===== config.mk =====
export PLATFORM = asap7
export DESIGN_NAME = glitch_seq
export DESIGN_NICKNAME = d
export VERILOG_FILES = /design/src/rtl/glitch_seq.sv
export SDC_FILE = /design/constraint.sdc
export NUM_CORES = 1
export LEC_CHECK = 0
export BUFFER_PORTS_ARGS = -buffer_cell BUFx2_ASAP7_75t_R
export CAP_MARGIN = 20
export CORE_AREA = 1 1 10 16.8
export CORNER = BC
export CTS_CLUSTER_SIZE = 14
export DETAILED_ROUTE_END_ITERATION = 8
export DIE_AREA = 0 0 11 17.8
export PLACE_DENSITY = 0.71
export REMOVE_ABC_BUFFERS = 1
export SLEW_MARGIN = 0
export SYNTH_ARGS = -nofsm -noshare
export SYNTH_HDL_FRONTEND = slang
export SYNTH_SLANG_ARGS = --single-unit

===== constraint.sdc =====
# times in ps, capacitances in fF
create_clock -name clk -period 540 [get_ports clk]
set_clock_uncertainty 15 [all_clocks]
set_input_delay 108 -clock clk [delete_from_list [all_inputs] [get_ports clk]]
set_output_delay 108 -clock clk [all_outputs]
set_load 0.5 [all_outputs]

===== src/rtl/glitch_seq.sv =====
// ---------------------------------------------------------------------------
// glitch_seq -- parametrised clock-glitch sequencer
//
// After an arm the configuration is latched into shadow registers and the
// block waits for a rising trigger edge. It then counts `delay` clk cycles,
// raises the registered glitch enable for max(width,1) cycles, and repeats
// that pulse max(count,1) times separated by `gap` idle cycles. While the
// enable is high the target clock is replaced according to the latched mode.
//
// Optional build macro:
//   GLITCH_TRIG_SYNC_EN  - pass trig through a two-flop synchroniser before
//                          edge detection (adds 2 cycles of trigger latency).
//
// Parameters:
//   CNT_W  width of the delay/width/gap counters
//   NUM_W  width of the pulse-count field
//
// Ports:
//   clk      in   system clock, rising edge
//   rst_n    in   synchronous active-low reset
//   clk_in   in   target clock to be glitched (treated as data)
//   trig     in   external trigger, rising-edge active
//   arm      in   latch configuration and wait for trigger (ignored when busy)
//   abort    in   cancel a running sequence
//   delay    in   [CNT_W] trigger-to-first-pulse delay
//   width    in   [CNT_W] pulse length
//   gap      in   [CNT_W] cycles between pulses
//   count    in   [NUM_W] number of pulses (0 treated as 1)
//   mode     in   [4]     glitch mode, bit3 > bit2 > bit1 > bit0
//   clk_out  out  glitched clock
//   en_out   out  registered glitch enable
//   busy     out  high whenever the sequencer is not idle
//   done     out  one-cycle pulse on normal completion
// ---------------------------------------------------------------------------
module glitch_seq #(
    parameter int CNT_W = 16,
    parameter int NUM_W = 8
) (
    input  logic             clk,
    input  logic             rst_n,
    input  logic             clk_in,
    input  logic             trig,
    input  logic             arm,
    input  logic             abort,
    input  logic [CNT_W-1:0] delay,
    input  logic [CNT_W-1:0] width,
    input  logic [CNT_W-1:0] gap,
    input  logic [NUM_W-1:0] count,
    input  logic [3:0]       mode,
    output logic             clk_out,
    output logic             en_out,
    output logic             busy,
    output logic             done
);

    typedef enum logic [2:0] {
        S_IDLE  = 3'd0,
        S_ARMED = 3'd1,
        S_DELAY = 3'd2,
        S_PULSE = 3'd3,
        S_GAP   = 3'd4
    } state_t;

    state_t           r_state, w_nxt_state;
    logic [CNT_W-1:0] r_cnt, w_nxt_cnt;
    logic [NUM_W-1:0] r_rem, w_nxt_rem;
    logic [CNT_W-1:0] r_delay, r_width, r_gap;
    logic [3:0]       r_mode;
    logic             r_en, r_done, r_trig_prev;
    logic             w_trig, w_trig_edge, w_latch, w_nxt_done;
    logic [CNT_W-1:0] w_width_eff;
    logic             w_clk_out;

`ifdef GLITCH_TRIG_SYNC_EN
    logic r_trig_s1, r_trig_s2;

    always_ff @(posedge clk) begin
        if (!rst_n) begin
            r_trig_s1 <= 1'b0;
            r_trig_s2 <= 1'b0;
        end else begin
            r_trig_s1 <= trig;
            r_trig_s2 <= r_trig_s1;
        end
    end

    assign w_trig = r_trig_s2;
`else
    assign w_trig = trig;
`endif

    assign w_trig_edge = w_trig & ~r_trig_prev;
    // A zero width still produces a single-cycle pulse.
    assign w_width_eff = (r_width == '0) ? CNT_W'(1) : r_width;

    always_comb begin
        w_nxt_state = r_state;
        w_nxt_cnt   = r_cnt;
        w_nxt_rem   = r_rem;
        w_latch     = 1'b0;
        w_nxt_done  = 1'b0;
        case (r_state)
            S_IDLE: begin
                if (arm) begin
                    w_latch     = 1'b1;
                    w_nxt_state = S_ARMED;
                end
            end
            S_ARMED: begin
                if (w_trig_edge) begin
                    if (r_delay == '0) begin
                        w_nxt_state = S_PULSE;
                        w_nxt_cnt   = w_width_eff;
                    end else begin
                        w_nxt_state = S_DELAY;
                        w_nxt_cnt   = r_delay;
                    end
                end
            end
            S_DELAY: begin
                if (r_cnt <= CNT_W'(1)) begin
                    w_nxt_state = S_PULSE;
                    w_nxt_cnt   = w_width_eff;
                end else begin
                    w_nxt_cnt = r_cnt - CNT_W'(1);
                end
            end
            S_PULSE: begin
                if (r_cnt <= CNT_W'(1)) begin
                    if (r_rem > NUM_W'(1)) begin
                        w_nxt_rem = r_rem - NUM_W'(1);
                        // gap=0 re-enters PULSE directly, merging the pulses.
                        if (r_gap == '0) begin
                            w_nxt_state = S_PULSE;
                            w_nxt_cnt   = w_width_eff;
                        end else begin
                            w_nxt_state = S_GAP;
                            w_nxt_cnt   = r_gap;
                        end
                    end else begin
                        w_nxt_state = S_IDLE;
                        w_nxt_cnt   = '0;
                        w_nxt_done  = 1'b1;
                    end
                end else begin
                    w_nxt_cnt = r_cnt - CNT_W'(1);
                end
            end
            S_GAP: begin
                if (r_cnt <= CNT_W'(1)) begin
                    w_nxt_state = S_PULSE;
                    w_nxt_cnt   = w_width_eff;
                end else begin
                    w_nxt_cnt = r_cnt - CNT_W'(1);
                end
            end
            default: begin
                w_nxt_state = S_IDLE;
            end
        endcase
        // Abort overrides everything, including the completing transition.
        if (abort && (r_state != S_IDLE)) begin
            w_nxt_state = S_IDLE;
            w_nxt_cnt   = '0;
            w_nxt_done  = 1'b0;
        end
    end

    always_ff @(posedge clk) begin
        if (!rst_n) begin
            r_state     <= S_IDLE;
            r_cnt       <= '0;
            r_rem       <= '0;
            r_delay     <= '0;
            r_width     <= '0;
            r_gap       <= '0;
            r_mode      <= '0;
            r_en        <= 1'b0;
            r_done      <= 1'b0;
            r_trig_prev <= 1'b0;
        end else begin
            r_state     <= w_nxt_state;
            r_cnt       <= w_nxt_cnt;
            r_rem       <= w_nxt_rem;
            r_en        <= (w_nxt_state == S_PULSE);
            r_done      <= w_nxt_done;
            r_trig_prev <= w_trig;
            if (w_latch) begin
                r_delay <= delay;
                r_width <= width;
                r_gap   <= gap;
                r_mode  <= mode;
                r_rem   <= (count == '0) ? NUM_W'(1) : count;
            end
        end
    end

    // Glitch selection, highest mode bit wins.
    always_comb begin
        w_clk_out = clk_in;
        if (r_en) begin
            if (r_mode[3])      w_clk_out = 1'b1;
            else if (r_mode[2]) w_clk_out = ~clk_in;
            else if (r_mode[1]) w_clk_out = 1'b1;
            else if (r_mode[0]) w_clk_out = clk_in;
        end
    end

    assign clk_out = w_clk_out;
    assign en_out  = r_en;
    assign busy    = (r_state != S_IDLE);
    assign done    = r_done;

endmodule


==> results.toml, run 1 <==
[status]
status = "complete, no violations"

[route]
dr_wl_m4_um = 121
drcViolationCount = 0
avgRoutedWirePerCell_um = 2.19
wl_m3_um = 799
wl_m2_um = 527
num_vias = 5228
drtIter0Drc = 141
ant_nets = 0
wl_um = 1520
drtPass1Iterations = 4
via_per_inst = 7.52

[layout]
stdcell_count = 695
drive_gt1_frac = 0.409
area.growth.synth_to_final_pct = 11.6
fin_nets = 641
fillers = 774
diodes = 0

[sta]
post-route-min-period_ps = 319
rsz0062_at_grt = "false"
tightest_slew_ps = 181
relSlewSlack = 0.436
drv_slew = 0
min_period_over_period = 0.590
hold_viol = 0
finalSetupTns_ps = 0
setup_viol = 0
clock.fmax_ghz = 3.14

[worst_setup_path]
path_max_fanout = 60
start_kind = "primary input"
critPathRequiredTime_ps = 563
critical_path_class = "in2reg"
rr_endpoint = "r_width[13]"
worstSetupEndpoint = "r_cnt[12]"
r2r_slack_ps = 234
critPathLaunch = "rst_n"
critical-path-slowest-cell = "AO21x1"
end_kind = "flip-flop"
r2r_cells = 5
worstReg2RegStart = "r_state[2]"
crit_top_cell = "AO21x1"
max_stage_delay_ps = 61
crit_chain = "BUFx2, INVx1, AO21x1, AO21x1, OR2x2, OAI22x1"
worstPathArrival_ps = 341

[die]
core_area_um2 = 140
die_y_um = 17.8
boundaryPins = 70
dieArea_um2 = 196
placementRows = 58
fp.dieW_um = 11
initial_core_util = 0.485

[global_routing]
grtUsageTotal = 0.0950
overflow = 0
grt_max_degree = 61
grt_pass1_vias = 5088
grt_pass1_wl_um = 2420

[logic_synthesis]
synth_cells = 529
ys_types = 35
ys_top_cells_by_count = "DFFHQNx1, OA211x2, NAND2x1"
yosysMostFrequentCell = "DFFHQNx1"
synth_seq_area_share = 0.347
synth_top_area_share = 0.347
async_flop_share = 0
ys_ff_latch = 81
syn_area_um2 = 68.1
netlist.top_cell.by_area = "DFFHQNx1"
yosysWarningCount = 1
synthTopCellsByArea = "DFFHQNx1, OA211x2, NAND2x1, AO21x1, OR2x2"
synthFlopType = "DFFHQNx1"
synth_area_per_cell_um2 = 0.129

[clock_tree]
cts_root_buffer = "BUFx4"
clock_sinks = 81
cts_buffers = 9
holdBufCountCts = 0
postCtsSetupRepairBufs = 0
clockBufferDepth = 2
htree_levels = 3
clkTransAtPathRegs_ps = 19
clk_latency_ps = 49
cts-resized-gates = 0
tritoncts = "done"

[hold_path]
worst_hold_path_type = "reg2reg"
min_from = "r_cnt[15]"

[power_and_ir_drop]
irDropWorstVdd_mv = 3.56
p_leak_nw = 47.8
powerDensity_nw_per_um2 = 15200

[placed_design]
dp.cells = 680
dp_hpwl_um = 1130
port_buffers = 68
gp_congestion = 0.631

[run]
cap_violations = 0
[critical path: cells and delay by family]
family	cells	cell delay (ps)
AO/OA/AOI/OAI	3	102
buffers and inverters	2	95
AND/OR/NAND/NOR	1	19
[power by group]
group          leakage (nW)  internal, mW  switching, mW  total, mW
Clock                  1.82        0.0961         0.0823      0.178
Combinational          32.9         0.319          0.303      0.622
Sequential             13.1         0.298         0.0541      0.352
[metal layers]
| metal | share of wire | GRT usage | vias up |
|---|---|---|---|
| M1 | - | - | 2026 |
| M2 | 0.35 | 0.191 | 2783 |
| M3 | 0.52 | 0.206 | 345 |
| M4 | 0.079 | 0.0259 | 74 |
| M5 | 0.049 | 0.0371 | 0 |
| M6 | 0 | 0 | 0 |
| M7 | 0 | 0 | - |
[stage by stage]
step / hold slack, ps / util / worst slack [ps] / instance area, um2 / total power, mW
after floorplan: 26.4 / - / 152 / 65.2 / 0.902
after global placement: 28.1 / 0.525 / 176 / 73.7 / 0.965
after detailed placement: 27.9 / 0.526 / 174 / 73.9 / 0.972
after CTS: 28.7 / 0.541 / 226 / 76.0 / 1.14
after global routing: 30.7 / 0.541 / 210 / 76.0 / 1.18
final: 29.0 / 0.541 / 221 / 76.0 / 1.15
[kinds of logic after synthesis]
logic type | after synthesis | synth area share
AOI/OAI and AO/OA | 176 | 0.300
xor gates and xnor gates | 11 | 0.0259
and+or+nand+nor | 188 | 0.260
DFF | 81 | 0.347
buffers and inverters | 73 | 0.0670
[state kept, by name, summed over array words and instances, names as in the netlist]
register	cells
r_state	3
r_cnt	16
r_width	16
r_gap	16
r_trig_prev	1
r_delay	16
r_rem	8
r_mode	3
en_out	1
done	1
[how the worst min path moves through the flow]
stage	to	slack [ps]	cells after the start
6_report	r_cnt[15]	29	1
5_1_grt	r_cnt[15]	31	1
4_1_cts	r_cnt[15]	29	1
3_5_place_dp	r_cnt[15]	28	1
3_3_place_gp	r_cnt[15]	28	1
2_1_floorplan	r_cnt[15]	26	1
[layout by cell type, fill, tap and decap left out, types with 2 or more instances in the layout]
master,n
AND4x1,28
BUFx12,2
NAND2x2,2
AO21x1,40
OR2x2,35
AND4x2,4
AOI221x1,7
OA211x2,67
BUFx4,9
NAND3x1,3
XNOR2x2,5
AOI22x1,4
XOR2x2,6
AND2x2,14
OR4x1,3
INVx1,38
OR3x1,20
OA21x2,15
AO32x1,10
OAI21x1,5
AND5x1,2
BUFx2,68
AO221x1,3
NAND2x1,56
AOI21x1,15
AOI211x1,7
DFFHQNx1,81
AND3x1,17
[cell type report]
class	count	area [um2]	area share
multi-input combinational	375	39.9	0.526
tap	116	3.38	0.0445
timing repair buffer	70	5.25	0.0691
clock buffer	13	1.94	0.0255
clock inverter	2	0.175	0.00230
sequential	81	23.6	0.311
inverter	38	1.66	0.0219
Note: power is estimated with default switching activity, not from simulation.
==> run 2, diff against run 1 <==
PLACE_DENSITY = 0.73   (was 0.71)
clock period = 266 ps   (was 540 ps; I/O delays follow)
==> results.toml, run 2 (synthesis results as in run 1) <==
[worst_setup_path]
critical_path_class = "reg2reg"
worstPathArrival_ps = 275
r2r_cells = 6
start_kind = "flip-flop"
rr_endpoint = "r_cnt[0]"
r2r_slack_ps = 17
critPathRequiredTime_ps = 292
path_max_fanout = 11
end_kind = "flip-flop"
worstReg2RegStart = "r_cnt[8]"

[power_and_ir_drop]
p_clk_frac = 0.141
swShare = 0.382
powerDensity_nw_per_um2 = 30500
p_leak_nw = 50.7
power_mw = 2.39
irDropWorstVdd_mv = 6.30
power_frac_seq = 0.291
p_sw_mw = 0.913
intPower_mw = 1.47
combinationalPowerShare = 0.569

[sta]
relSlewSlack = 0.671
drv_slew = 0
min_period_over_period = 0.936
tightest_slew_ps = 105
hold_viol = 0
clock.fmax_ghz = 4.02
post-route-min-period_ps = 249
hold_ws_ps = 3.93
rsz0062_at_grt = "false"
setup_viol = 0

[route]
wl_um = 1610
drtPass1Iterations = 4
drcViolationCount = 0
num_vias = 5356
ant_nets = 0
avgRoutedWirePerCell_um = 2.22
drtIter0Drc = 109
via_per_inst = 7.41

[hold_path]
worst_hold_path_type = "in2reg"
hold_end = "r_trig_prev"
min_from = "trig"
whs_path_depth = 2

[clock_tree]
clk_latency_ps = 48
clkTransAtPathRegs_ps = 19
cts_buffers = 9
postCtsSetupRepairBufs = 0
clock_sinks = 81
tritoncts = "done"
holdBufCountCts = 0
cts_root_buffer = "BUFx4"
clockBufferDepth = 2
cts-resized-gates = 0
htree_levels = 3

[layout]
fillers = 771
seq_area_um2 = 23.6
area.growth.synth_to_final_pct = 15.1
final_area_um2 = 78.3
mostFrequentLayoutCell = "DFFHQNx1"
drive_gt1_frac = 0.437
layout_common_cells = "DFFHQNx1, BUFx2, OA211x2"
multi_input_area_um2 = 39.9
fin_nets = 669
diodes = 0

[global_routing]
grtUsageTotal = 0.0996
grt_pass1_vias = 5190
gr-usage-m3 = 0.220
m2_usage = 0.189
globalRoute.busiestLayer = "M3"
overflow = 0
use_m4 = 0.0278
grt_pass1_wl_um = 2490
grt_max_degree = 59

[placed_design]
dp_hpwl_um = 1250
gp_congestion = 0.631
port_buffers = 68
dpl_cell_area_um2 = 76.4

[die]
initial_core_util = 0.485
dieArea_um2 = 196
boundaryPins = 70
fp.dieW_um = 11
core_area_um2 = 140
placementRows = 58
die_y_um = 17.8

[run]
cap_violations = 0

[status]
status = "complete, no violations"
## run 2: cell types whose count changed in the layout (fill, tap and decap cells not counted), sizes merged
| cell | previous run | this run |
|---|---|---|
| BUF | 83 | 110 |
| INV | 40 | 41 |
## run 2: worst max-delay path by stage
stage | startpoint | endpoint | slack, ps | cells after the start
after global routing | r_cnt[8] | r_cnt[8] | 13 | 6
after CTS | r_cnt[6] | r_cnt[11] | 19 | 7
after global placement | r_cnt[8] | r_cnt[0] | 18 | 6
after floorplan | r_state[2] | r_rem[4] | -99 | 5
final | r_cnt[8] | r_cnt[0] | 17 | 6
after detailed placement | r_cnt[8] | r_cnt[0] | 16 | 6
## run 2: routing by layer
layer	vias up	wire, um	share of wire
M6	0	0	0
M7	-	0	0
M2	2877	517	0.32
M1	2082	-	-
M3	311	855	0.53
M5	0	97	0.060
M4	86	135	0.084
## run 2: critical path, stage by stage, from the launching register on
cell,delay [ps]
DFFHQNx1,51
AND5x2,35
AND4x2,37
AND3x2,40
AND2x2,23
AO221x1,20
OA211x2,19
## run 2: cell type report
cell class,instances,area share
Tap cell,116,0.0432
Timing Repair Buffer,98,0.0998
Clock inverter,3,0.00316
Clock buffer,12,0.0212
Multi-Input combinational cell,375,0.510
Sequential cell,81,0.302
Inverter,38,0.0212
## run 2: stage by stage
step,setup WS [ps],instances,utilization,TNS [ps]
floorplan,-98.7,494,-,-4271
finish,17.1,723,0.558,0
detailed placement,15.9,708,0.544,0
CTS,19.3,723,0.558,0
global placement,18.4,708,0.544,0
global route,13.3,723,0.558,0
## run 2: power by group through the flow
stage,clock [mW],combinational [mW],sequential [mW]
after floorplan,0,1.12,0.713
after global placement,0,1.33,0.709
after detailed placement,0,1.34,0.710
after CTS,0.336,1.34,0.693
after global routing,0.347,1.40,0.699
final,0.336,1.36,0.693
==> run 3, diff against run 2 <==
CORE_AREA = 1 1 9.7 16.3   (was 1 1 10 16.8)
DIE_AREA = 0 0 10.7 17.3   (was 0 0 11 17.8)
PLACE_DENSITY = not set   (was 0.73)
PLACE_DENSITY_LB_ADDON = 0.15   (was not set)
==> results.toml, run 3 (synthesis results as in run 1) <==
[status]
status = "complete, no violations"

[clock_tree]
cts_buffers = 9
holdBufCountCts = 0
clockBufferDepth = 2
clock_sinks = 81
clk_latency_ps = 49
tritoncts = "done"
cts_root_buffer = "BUFx4"
cts-resized-gates = 0
htree_levels = 3
postCtsSetupRepairBufs = 0
clkTransAtPathRegs_ps = 21

[die]
die_y_um = 17.3
core_area_um2 = 131
placementRows = 56
dieArea_um2 = 185
initial_core_util = 0.521
boundaryPins = 70
fp.dieW_um = 10.7

[global_routing]
overflow = 0
grt_pass1_vias = 5224
grt_pass1_wl_um = 2510
grt_max_degree = 41
grtUsageTotal = 0.108

[worst_setup_path]
r2r_slack_ps = 14
worstPathArrival_ps = 274
r2r_cells = 8
start_kind = "flip-flop"
critical_path_class = "reg2reg"
max_stage_delay_ps = 43
crit_top_cell = "AND4x2"
critPathRequiredTime_ps = 288
critical-path-slowest-cell = "DFFHQNx1"
path_max_fanout = 13
crit_chain = "BUFx3, AND4x2, AND4x2, BUFx6f, NAND2x1, AO32x1, OA211x2, AOI211x1"
end_kind = "flip-flop"

[layout]
fillers = 703
mostFrequentLayoutCell = "DFFHQNx1"
fin_nets = 674
area.growth.synth_to_final_pct = 16.9
post-route-util = 0.609
diodes = 0
drive_gt1_frac = 0.442
layout_common_cells = "DFFHQNx1, BUFx2, OA211x2"

[route]
drtIter0Drc = 109
drtPass1Iterations = 4
wl_um = 1620
via_per_inst = 7.50
avgRoutedWirePerCell_um = 2.24
num_vias = 5439
drcViolationCount = 0
ant_nets = 0

[hold_path]
worst_hold_path_type = "in2reg"
whs_path_depth = 2

[sta]
setup_viol = 0
min_period_over_period = 0.948
post-route-min-period_ps = 252
hold_ws_ps = 2.97
tightest_slew_ps = 77.2
hold_viol = 0
relSlewSlack = 0.759
rsz0062_at_grt = "false"
clock.fmax_ghz = 3.97
drv_slew = 0

[power_and_ir_drop]
powerDensity_nw_per_um2 = 31500
irDropWorstVdd_mv = 7.09
p_leak_nw = 52.1
power_mw = 2.50

[run]
cap_violations = 0

[placed_design]
port_buffers = 68
dp_hpwl_um = 1250
gp_congestion = 0.621
-- run 3: cell count changes in the layout (fill, tap and decap cells not counted), sizes merged --
| cell | before | now |
|---|---|---|
| INV | 41 | 40 |
| BUF | 110 | 117 |
-- run 3: final cells by class --
type                    count  area [um2]  area share
clock buffers              14        2.42      0.0304
clock inverters             2       0.219     0.00275
multi-input cells         375        39.9       0.502
repair buffers            103        8.43       0.106
inverters                  38        1.66      0.0209
flip-flops and latches     81        23.6       0.297
well taps                 112        3.27      0.0410
-- run 3: critical path, delay by kind of cell, from the launching register on --
kind / cells / cell delay, ps
buf+inv: 2 / 38
simple gates: 3 / 77
compound gates: 3 / 61
flops: 1 / 43
-- run 3: power by group --
part	internal (mW)	switching, mW	total [mW]	leakage [nW]
Clock	0.251	0.178	0.428	2.36
Sequential	0.604	0.0915	0.695	13.1
Combinational	0.715	0.665	1.38	36.6
-- run 3: per-stage QoR --
stage	instances	setup TNS (ps)	setup slack (ps)	instance area [um2]
5_1_grt	725	0	12.0	79.6
3_5_place_dp	709	0	17.7	76.9
2_1_floorplan	494	-4271	-98.7	65.2
3_3_place_gp	709	0	19.4	76.9
6_report	725	0	13.9	79.6
4_1_cts	725	0	18.8	79.6
-- run 3: layer usage --
layer	track usage	routed length [um]
M7	0	0
M4	0.0265	140
M3	0.233	859
M6	0	0
M5	0.0506	91
M2	0.212	531
-- run 3: final timing paths --
path	startpoint	endpoint
worst max register to register	r_cnt[10]	r_cnt[3]
worst max-delay path	r_cnt[10]	r_cnt[3]
worst min register to register	r_cnt[15]	r_cnt[15]
worst min-delay path	trig	r_trig_prev
